==> src/rtl/uart_pkg.sv <==
// uart_pkg
// Shared definitions for the UART receive path.
//   rx_state_t          : receiver FSM state encoding
//   DEFAULT_CLK_PER_BIT : default clk cycles per bit period
//   DEFAULT_N_DATA      : default data bits per frame
package uart_pkg;

  typedef enum logic [2:0] {
    IDLE      = 3'd0,
    START     = 3'd1,
    DATA      = 3'd2,
    STOP      = 3'd3,
    WAIT_IDLE = 3'd4
  } rx_state_t;

  localparam int DEFAULT_CLK_PER_BIT = 104;
  localparam int DEFAULT_N_DATA      = 8;

endpackage

==> src/rtl/uart_rx_sequencer_bit_timer.sv <==
// bit_timer
// Down-counting bit-period timer with a one-cycle tick at terminal count.
// Ports:
//   clk        in   system clock
//   rst        in   synchronous active-high reset
//   load       in   load load_value this cycle (takes priority over counting)
//   load_value in   value loaded; tick fires load_value+1 cycles after load
//   tick       out  one-cycle pulse when the armed count reaches zero
module bit_timer #(
  parameter int WIDTH = 8
) (
  input  logic             clk,
  input  logic             rst,
  input  logic             load,
  input  logic [WIDTH-1:0] load_value,
  output logic             tick
);

  logic [WIDTH-1:0] r_count;
  logic             r_armed;

  // r_armed turns the zero state into a single pulse; reloading on the
  // tick cycle keeps the period exactly load_value+1 with no gap cycle.
  always_ff @(posedge clk) begin
    if (rst) begin
      r_count <= '0;
      r_armed <= 1'b0;
    end else if (load) begin
      r_count <= load_value;
      r_armed <= 1'b1;
    end else if (r_count != '0) begin
      r_count <= r_count - WIDTH'(1);
    end else begin
      r_armed <= 1'b0;
    end
  end

  assign tick = r_armed && (r_count == '0);

endmodule

==> src/rtl/uart_rx_sequencer.sv <==
// uart_rx_sequencer
// UART receiver: synchronizes rx, detects the start edge, samples each bit
// at mid-period and hands completed frames to a valid/ready consumer.
// Ports:
//   clk         in   system clock
//   rst         in   synchronous active-high reset
//   rx          in   asynchronous serial line, idle high
//   data        out  last delivered frame, LSB received first
//   data_valid  out  data holds an unconsumed frame
//   data_ready  in   consumer accepts data while data_valid is high
//   framing_err out  one-cycle pulse after a low stop bit
//   overrun     out  one-cycle pulse when a good frame is dropped
//   busy        out  high whenever the FSM is not in IDLE
//
// state     | meaning
// ----------+------------------------------------------------------------
// IDLE      | line idle, watching for a 1->0 edge on rxs
// START     | waiting for mid start bit; a high sample here is a glitch
// DATA      | sampling N_DATA data bits at mid-bit, LSB first
// STOP      | waiting for mid stop bit; deliver on high, error on low
// WAIT_IDLE | after a framing error, hold until the line returns high
module uart_rx_sequencer
  import uart_pkg::*;
#(
  parameter int CLK_PER_BIT = DEFAULT_CLK_PER_BIT,
  parameter int N_DATA      = DEFAULT_N_DATA
) (
  input  logic              clk,
  input  logic              rst,
  input  logic              rx,
  output logic [N_DATA-1:0] data,
  output logic              data_valid,
  input  logic              data_ready,
  output logic              framing_err,
  output logic              overrun,
  output logic              busy
);

  localparam int TW = $clog2(CLK_PER_BIT) + 1;
  localparam int CW = $clog2(N_DATA);
  // Loaded on the start-detect cycle: tick lands floor(CLK_PER_BIT/2) later.
  localparam logic [TW-1:0] LD_HALF = TW'(CLK_PER_BIT / 2 - 1);
  localparam logic [TW-1:0] LD_FULL = TW'(CLK_PER_BIT - 1);

  logic              r_sync1;
  logic              r_sync2;
  logic              r_rxs_d;
  rx_state_t         r_state;
  logic [CW-1:0]     r_bit_cnt;
  logic [N_DATA-1:0] r_shift;
  logic [N_DATA-1:0] r_data;
  logic              r_valid;
  logic              r_ferr;
  logic              r_ovr;

  logic              w_rxs;
  logic              w_tick;
  rx_state_t         w_next_state;
  logic              w_load;
  logic [TW-1:0]     w_load_value;
  logic              w_shift;
  logic              w_cnt_clr;
  logic              w_cnt_inc;
  logic              w_deliver;
  logic              w_ferr_set;

  assign w_rxs = r_sync2;

  bit_timer #(.WIDTH(TW)) u_bit_timer (
    .clk        (clk),
    .rst        (rst),
    .load       (w_load),
    .load_value (w_load_value),
    .tick       (w_tick)
  );

  always_ff @(posedge clk) begin
    if (rst) begin
      r_state <= IDLE;
    end else begin
      r_state <= w_next_state;
    end
  end

  always_comb begin
    w_next_state = r_state;
    w_load       = 1'b0;
    w_load_value = LD_FULL;
    w_shift      = 1'b0;
    w_cnt_clr    = 1'b0;
    w_cnt_inc    = 1'b0;
    w_deliver    = 1'b0;
    w_ferr_set   = 1'b0;
    case (r_state)
      IDLE: begin
        if (!w_rxs && r_rxs_d) begin
          w_next_state = START;
          w_load       = 1'b1;
          w_load_value = LD_HALF;
        end
      end
      START: begin
        if (w_tick) begin
          if (w_rxs) begin
            w_next_state = IDLE;
          end else begin
            w_next_state = DATA;
            w_load       = 1'b1;
            w_cnt_clr    = 1'b1;
          end
        end
      end
      DATA: begin
        if (w_tick) begin
          w_shift = 1'b1;
          w_load  = 1'b1;
          if (r_bit_cnt == CW'(N_DATA - 1)) begin
            w_next_state = STOP;
          end else begin
            w_cnt_inc = 1'b1;
          end
        end
      end
      STOP: begin
        if (w_tick) begin
          if (w_rxs) begin
            w_deliver    = 1'b1;
            w_next_state = IDLE;
          end else begin
            w_ferr_set   = 1'b1;
            w_next_state = WAIT_IDLE;
          end
        end
      end
      WAIT_IDLE: begin
        if (w_rxs) begin
          w_next_state = IDLE;
        end
      end
      default: w_next_state = IDLE;
    endcase
  end

  always_ff @(posedge clk) begin
    if (rst) begin
      r_sync1   <= 1'b1;
      r_sync2   <= 1'b1;
      r_rxs_d   <= 1'b1;
      r_bit_cnt <= '0;
      r_shift   <= '0;
      r_data    <= '0;
      r_valid   <= 1'b0;
      r_ferr    <= 1'b0;
      r_ovr     <= 1'b0;
    end else begin
      r_sync1 <= rx;
      r_sync2 <= r_sync1;
      r_rxs_d <= w_rxs;

      if (w_cnt_clr) begin
        r_bit_cnt <= '0;
      end else if (w_cnt_inc) begin
        r_bit_cnt <= r_bit_cnt + CW'(1);
      end

      if (w_shift) begin
        r_shift <= {w_rxs, r_shift[N_DATA-1:1]};
      end

      r_ferr <= w_ferr_set;
      r_ovr  <= 1'b0;

      // A handshake in the same cycle as a delivery frees the holding
      // register, so the new frame replaces the old one without overrun.
      if (w_deliver) begin
        if (!r_valid || data_ready) begin
          r_data  <= r_shift;
          r_valid <= 1'b1;
        end else begin
          r_ovr <= 1'b1;
        end
      end else if (r_valid && data_ready) begin
        r_valid <= 1'b0;
      end
    end
  end

  assign data        = r_data;
  assign data_valid  = r_valid;
  assign framing_err = r_ferr;
  assign overrun     = r_ovr;
  assign busy        = (r_state != IDLE);

endmodule
==> config.mk <==
export PLATFORM = ihp-sg13g2
export DESIGN_NAME = uart_rx_sequencer
export DESIGN_NICKNAME = d
export VERILOG_FILES = /design/src/rtl/uart_pkg.sv /design/src/rtl/uart_rx_sequencer_bit_timer.sv /design/src/rtl/uart_rx_sequencer.sv
export SDC_FILE = /design/constraint.sdc
export NUM_CORES = 1
export LEC_CHECK = 0
export BUFFER_PORTS_ARGS = -buffer_cell sg13g2_buf_2
export CAP_MARGIN = 0
export CORE_ASPECT_RATIO = 0.6
export CORE_MARGIN = 22
export CORE_UTILIZATION = 29
export DETAILED_ROUTE_END_ITERATION = 10
export GPL_TIMING_DRIVEN = 0
export PLACE_DENSITY_LB_ADDON = 0.05
export SETUP_SLACK_MARGIN = 0.05
export SYNTH_ARGS = -nofsm -noshare
export SYNTH_HDL_FRONTEND = slang
export SYNTH_SLANG_ARGS = --single-unit
==> constraint.sdc <==
create_clock -name clk -period 1.2 [get_ports clk]
set_input_delay 0.12 -clock clk [delete_from_list [all_inputs] [get_ports clk]]
set_output_delay 0.12 -clock clk [all_outputs]
set_load 0.1 [all_outputs]
After elaboration in Yosys (flattened, before gate mapping)
Index checks and enable logic that the tools add are counted.

Multiplexer cells: 32. Div/mod/pow operators: 0. Eq/ne operators: 13. Magnitude comparators: 0. Shift-type cells: 0. Multipliers: 0. Bitwise logic cells: 2. Add/sub/neg operators: 2. Reductions and logical operators: 18.

Operators with widths (number): $mux 3 (7); $mux 1 (18); $mux 8 (2); $pmux 3 s5 (1); $mux 7 (2); $ne 2x1->1 const B (5); $logic_not 8->1 (1); $reduce_bool 8->1 (1); $sub 8x1->8 const B (1); $eq 3x2->1 const B (2); $eq 3x3->1 const B (2); $ne 2x2->1 const B (3); $reduce_and 6->1 (1); $reduce_or 2->1 (3); $reduce_and 2->1 (2); $reduce_bool 2->1 (2); $add 3x1->3 const B (1); $eq 3x1->1 const B (1); $logic_and 1x1->1 (3); $logic_not 3->1 (1); $pmux 1 s3 (1); $reduce_bool 3->1 (1); $logic_not 1->1 (2); $mux 2 (1); other kinds (2) (3).

Memory bits (writable): 0. Memories: 0. Word-level logic and storage cells: 79. Latch bits: 0. Output and inout bits: 12. Bits in read-only memories: 0. Input port bits: 4. Bits in registers: 37.

Longest topological paths before layout
Gate-level depths: netlist (run 1).

Word-level depth: 6. Depth in mapped cells: 8.

Hierarchy
Synthesis (run 1) repeated with hierarchy kept, for this count alone.

Cells, all modules: 195. Area, all modules: 3283.9 µm².

Modules (own cells, without submodules): uart_rx_sequencer (cells an instance 142, instances 1, area an instance 2422.2 µm²); bit_timer (cells an instance 53, instances 1, area an instance 861.7 µm²).

Least setup slack after synthesis (run 1)
Ideal clock, no wire load.

Kind: register to register. Start: register u_bit_timer.r_count[3]. End: register r_bit_cnt[2]. Required time: 1.075 ns. Arrival: 1.033 ns. Cell stages (with the launch flop): 7. Setup time: 0.125 ns. Buffers on the path: 1. Clock period less this slack: 1.157 ns. Slack: 0.043 ns. Path through: dfrbpq_1 or4_1 nor3_2 and4_2 buf_8 nand3_1 a21oi_1.

Longest elaborated chain between the ends: 5.

RTL lines: from (decl) (line uart_rx_sequencer_bit_timer.sv:19) `logic [WIDTH-1:0] r_count;`; from (signal assigned) (line uart_rx_sequencer_bit_timer.sv:29) `r_count <= load_value;`; from (signal assigned) (line uart_rx_sequencer_bit_timer.sv:32) `r_count <= r_count - WIDTH'(1);`; $logic_not 8->1 (*) (line uart_rx_sequencer_bit_timer.sv:38) `assign tick = r_armed && (r_count == '0);`; $logic_and 1x1->1 (*) (line uart_rx_sequencer_bit_timer.sv:38); $mux 1 (line uart_rx_sequencer.sv:103) `if (w_tick) begin`; $mux 1 (line uart_rx_sequencer.sv:94) `case (r_state)`; $reduce_or 2->1 (no source line); to (signal assigned) (line uart_rx_sequencer.sv:163) `r_bit_cnt <= r_bit_cnt + CW'(1);`; to (decl) (line uart_rx_sequencer.sv:49) `logic [CW-1:0] r_bit_cnt;`.

Every way passes the cells marked *; elsewhere a longest branch is shown, timed or not. A chain may end at the register's enable or synchronous reset.

Final worst setup path (run 1)
Ends and elaborated chain as after synthesis.

==> results of run 1 <==
## final cells by class
type	instances	area share (%)
flip-flops and latches	37	40.6
multi-input cells	133	31.9
repair buffers	53	12.6
tie cells	37	5.96
plain buffers	11	4.59
clock buffers	13	3.54
inverters	4	0.483
clock inverters	3	0.362
## logic make-up after synthesis
logic type      Yosys count  synth area share (%)
simple gates             92                  26.3
mux                       4                  2.25
buf+inv                  15                  4.38
other cells               1                 0.225
compound gates           37                  10.7
flops                    37                  56.2
## per-layer routing
layer   vias up  global-route usage, %  routed length [µm]
Metal4        0                      0                  54
Metal3       13                   7.96                3440
Metal2      698                   9.43                3280
Metal1      845                      -                   -
Metal5        -                      0                   0
## worst max-delay path, delay by kind of cell, from the launching register on
kind | cells | cell delay, ns
compound gates | 1 | 0.08
flops | 1 | 0.19
buf+inv | 2 | 0.16
simple gates | 4 | 0.68
## worst max-delay path by stage
stage                     slack (ns)                     end  cells past startpoint              startpoint
after floorplan                 0.05            r_bit_cnt[2]                      6  u_bit_timer.r_count[4]
after global placement         -0.17  u_bit_timer.r_count[5]                      6              r_state[1]
after detailed placement       -0.37                 data[4]                     10              r_state[2]
after CTS                      -0.03            r_bit_cnt[2]                      8  u_bit_timer.r_count[1]
after global routing           -0.11            r_bit_cnt[2]                      7  u_bit_timer.r_count[3]
final                          -0.05            r_bit_cnt[2]                      7  u_bit_timer.r_count[3]
## stage by stage
stage / hold WS [ns] / std cells / cell area (µm²)
2_1_floorplan: 0.225 / 222 / 3490
3_3_place_gp: 0.280 / 236 / 3620
3_5_place_dp: 0.280 / 243 / 3670
4_1_cts: 0.0431 / 286 / 4320
5_1_grt: 0.0332 / 291 / 4510
6_report: 0.0576 / 291 / 4510
## cells in the mapped netlist, drive strengths merged
library cell,n,share of area (%)
nor2,10,2.2
a21oi,31,8.9
nor2b,5,1.4
nor4,4,1.7
nand4,3,1.0
and2,3,0.84
mux2,4,2.2
and3,3,1.2
inv,4,0.67
nor3,11,3.3
or2,2,0.56
dfrbpq,37,56
nand3,3,0.84
o21ai,5,1.4
a21o,1,0.39
buf,11,3.7
tiehi,1,0.22
or3,3,1.3
nand3b,1,0.39
nand2,28,6.3
or4,1,0.45
and4,3,1.4
nand2b,12,3.4
## sequential cells by signal, summed over array words and instances, names as in the netlist
register	count
u_bit_timer.r_armed	1
data	8
r_rxs_d	1
data_valid	1
r_bit_cnt	3
overrun	1
r_shift	8
framing_err	1
u_bit_timer.r_count	8
r_sync2	1
r_state	3
r_sync1	1
## placed cells by master, fill, tap and decap left out, drive strengths merged, types with 4 or more instances in the layout
master and n:
mux2 4, nor3 11, inv 7, nor4 4, a21oi 31, o21ai 5, nand2 28, tiehi 37
nand2b 12, nor2b 5, buf 77, dfrbpq 37, nor2 10
## power by group through the flow
stage,Combinational [mW],Sequential [mW],Clock [mW]
CTS,0.706,1.86,0.657
floorplan,0.377,1.86,0
global route,0.824,1.87,0.709
detailed placement,0.459,1.88,0
global placement,0.460,1.88,0
finish,0.741,1.86,0.626
## timing repair
| item | 4_1_cts | 5_1_grt |
|---|---|---|
| resized for setup | 47 | 27 |
| endpoints found under the hold margin | 0 | 0 |
| setup buffers | 30 | 7 |
| endpoints found under the setup margin | 33 | 34 |
| pin swaps | 23 | 15 |
==> results.toml, run 1 <==
[worst_setup_path]
ff2ff_path_depth = 7
cpPeakStageDelay_ns = 0.23
r2r-end = "r_bit_cnt[2]"
cp-start-kind = "register"
end_kind = "register"
cp.arrival_ns = 1.35
slowest_stage = "or4_1"
r2r-start = "u_bit_timer.r_count[3]"
required_ns = 1.30
path_class = "register to register"
worst-r2r-setup-slack_ns = -0.05
worstPathMaxFanout = 8
worstPathCellList = "or4_1, nor3_2, and4_2, buf_8, buf_16, nand3_1, a21oi_1"

[timing]
period_needed_ns = 1.25
drv_slew = 0
rsz0062_at_grt = "yes"
hold_viol = 0
relSlewSlack_pct = 91.2
max_freq_mhz = 802
fin_ws_ns = -0.0471
setup_tns_ns = -0.172
setup_viol = 12
post-route-period-util_pct = 104
clock_skew_ns = 0.00428
worst_slew_pin_slew_ns = 0.221
drv_fanout = 0

[power_and_ir_drop]
intPower_mw = 2.50
pwr-share-seq_pct = 57.6
powerDensity_nw_per_um2 = 716
p_switching_uw = 731
swShare_pct = 22.6
cellLeakagePower_nw = 411
p_clk_share_pct = 19.4
peakVddDrop_v = 0.0109
power.total_mw = 3.23
p_comb_share_pct = 23.0

[global_routing]
grt.overflow.total = 0
grt_pass1_vias = 1657
groute.usage.overall_pct = 4.31
grt_max_degree = 9
grt_pass1_wl_mm = 10.7
antenna_found_initial = 0

[logic_synthesis]
ys_ff_latch = 37
synthesis.area_um2 = 3230
ys_types = 30
yosysWarnings = 1
ys_seq_area_share_pct = 56.2
syn_avg_cell_area_um2 = 17.4
syn-instance-count = 186

[clocking]
cts_tree = "done"
cts.clk_slew.worst_paths_ns = 0.04
cts_hold_buf = 0
cts-root-buf = "buf_4"
clock-sinks = 37
htreeDepth = 3
clk_path_buf_depth = 2
cts_buffers = 9
clk_latency_ns = 0.23

[floorplanning]
tap_cells = 0
die_w_um = 180
start_util_pct = 29.9
die-area_um2 = 22700
core_um2 = 10800
ios = 16
rows = 21
die_height_um = 126

[min_path]
worstHoldPathCells = 2
min_from = "rx"
holdPathEnd = "r_sync1"
hold_path_class = "input port to register"

[layout]
drive_gt1_share_pct = 31.3
fin_util_pct = 41.8
seqCellArea_um2 = 1830
syn_to_final_growth_pct = 39.6
antennaDiodeCount = 0
multiInputGateArea_um2 = 1440
finish.net_count = 290
fill_cells = 691

[detailed_routing]
routed_wl_mm = 6.78
drtAntennaViolNets = 0
drc_errors = 0
vias = 1556
wire_per_inst_um = 23.3
firstDrtPassIters = 4
drt_iter0_drc = 93
via_per_inst = 5.35

[job]
maxCapViolations = 0

[place]
dp_slack_ns = -0.375
place_congestion = 0.472
io_buffers = 14
hpwl_mm = 4.53

[status]
violations = "negative setup slack"
outcome = "complete, but fails checks"
(Power assumes the default switching activity.)
==> run 2: changes to the inputs <==
BUFFER_PORTS_ARGS = -buffer_cell sg13g2_buf_4   (was -buffer_cell sg13g2_buf_2)
CORE_ASPECT_RATIO = 0.7   (was 0.6)
clock period = 1.1 ns   (was 1.2 ns; I/O delays follow)
==> results.toml, run 2 (synthesis results as in run 1) <==
[timing]
hold_viol = 0
post-route-period-util_pct = 116
period_needed_ns = 1.27
fin_ws_ns = -0.172
relSlewSlack_pct = 89.0
setup_viol = 30
drv_slew = 0
rsz0062_at_grt = "yes"
worst_slew_pin_slew_ns = 0.275
clock_skew_ns = 0.00642
max_freq_mhz = 786
drv_fanout = 0
holdWs_ns = 0.0576

[power_and_ir_drop]
peakVddDrop_v = 0.00881
cellLeakagePower_nw = 423
powerDensity_nw_per_um2 = 749
power.total_mw = 3.43

[clocking]
clk_path_buf_depth = 2
cts_hold_buf = 0
cts_buffers = 9
cts-root-buf = "buf_4"
cts.clk_slew.worst_paths_ns = 0.04
clock-sinks = 37
cts_tree = "done"
htreeDepth = 3
clk_latency_ns = 0.23

[layout]
drive_gt1_share_pct = 35.5
fin_util_pct = 41.9
final_cell_area_um2 = 4580
syn_to_final_growth_pct = 41.9
multiInputGateArea_um2 = 1490
fill_cells = 685
layout_commonest_cell = "tiehi"
seqCellArea_um2 = 1820
finish.net_count = 281
antennaDiodeCount = 0
final_cell_mix = "tiehi (37), dfrbpq_1 (31), buf_1 (26)"

[worst_setup_path]
cp.arrival_ns = 1.37
cpLargestDelayFamily = "simple AND/OR/NAND/NOR gates"
worstPathCellList = "nor2b_2, and4_1, and3_1, buf_8, buf_16, buf_16, nand2b_1, a21oi_2"
r2r-start = "r_state[0]"
worstPathMaxFanout = 8
worst-r2r-setup-slack_ns = -0.17
slowest_stage = "dfrbpq_1"
ff2ff_path_depth = 8
r2r-end = "data[5]"
cpPeakStageDelay_ns = 0.29
end_kind = "register"
crit_top_cell = "buf_16"
required_ns = 1.20
critPathBufInv = 3
path_class = "register to register"
cp-start-kind = "register"

[min_path]
min_from = "rx"
hold_path_class = "input port to register"
holdPathEnd = "r_sync1"
worstHoldPathCells = 2

[place]
io_buffers = 14
hpwl_mm = 4.37
place_area_um2 = 3830
place_congestion = 0.466
dp_slack_ns = -0.427

[detailed_routing]
via_per_inst = 5.26
vias = 1482
wire_per_inst_um = 22.5
firstDrtPassIters = 4
drt_iter0_drc = 95
routed_wl_mm = 6.34
drc_errors = 0
drtAntennaViolNets = 0

[floorplanning]
die_w_um = 170
die_height_um = 132
rows = 23
ios = 16
start_util_pct = 29.5
die-area_um2 = 22500
core_um2 = 10900
tap_cells = 0

[global_routing]
grt_pass1_vias = 1597
grt_max_degree = 9
antenna_found_initial = 0
grt_pass1_wl_mm = 9.81
groute.usage.overall_pct = 4.02
grt.overflow.total = 0

[status]
outcome = "complete, but fails checks"
violations = "negative setup slack"

[job]
maxCapViolations = 0
-- run 2: changes by cell type in the layout (fill, tap and decap cells not counted), moves of 3 or more --
cell / before / now
a21oi_1: 21 / 12
a21oi_2: 10 / 19
buf_1: 36 / 26
buf_2: 18 / 6
buf_4: 11 / 24
dfrbpq_1: 28 / 31
dfrbpq_2: 9 / 6
nand2_1: 14 / 9
nand2_2: 14 / 19
-- run 2: timing repair --
item	in CTS	in global routing
hold endpoints to repair	0	0
endpoints found under the setup margin	35	34
resized for setup	54	18
pin swaps	26	21
setup buffers	38	6
-- run 2: where the power goes --
part	internal (mW)	switching (mW)
combinational	0.354	0.356
sequential	1.97	0.0639
clock	0.349	0.334
total	2.67	0.755
-- run 2: how the worst max path moves through the flow --
stage                            from           end  slack [ns]  cells past startpoint
2_1_floorplan  u_bit_timer.r_count[1]  r_bit_cnt[2]       0.003                      7
3_3_place_gp   u_bit_timer.r_count[7]       overrun       -0.24                      4
3_5_place_dp               r_state[2]       data[5]       -0.43                     10
4_1_cts        u_bit_timer.r_count[7]  r_bit_cnt[2]       -0.16                      7
5_1_grt        u_bit_timer.r_count[0]    r_shift[4]       -0.23                      9
6_report                   r_state[0]       data[5]       -0.17                      8
-- run 2: per-layer routing --
| metal | up-vias | share of wire, % | wire length [µm] | track usage, % |
|---|---|---|---|---|
| Metal5 | - | 0 | 0 | 0 |
| Metal4 | 0 | 0 | 0 | 0 |
| Metal3 | 0 | 50 | 3190 | 7.39 |
| Metal2 | 666 | 50 | 3160 | 8.81 |
| Metal1 | 816 | - | - | - |
-- run 2: cell type report --
class	count	area share (%)
sequential	37	39.8
timing repair buffer	44	13.3
buffer	11	4.20
inverter	4	0.475
tie	37	5.86
multi-input combinational	133	32.5
clock inverter	3	0.357
clock buffer	13	3.49
-- run 2: per-stage QoR --
step           std cells  setup TNS (ns)
2_1_floorplan        222               0
6_report             282           -3.56
4_1_cts              277           -3.66
3_5_place_dp         243           -8.74
3_3_place_gp         236           -5.15
5_1_grt              282           -6.19
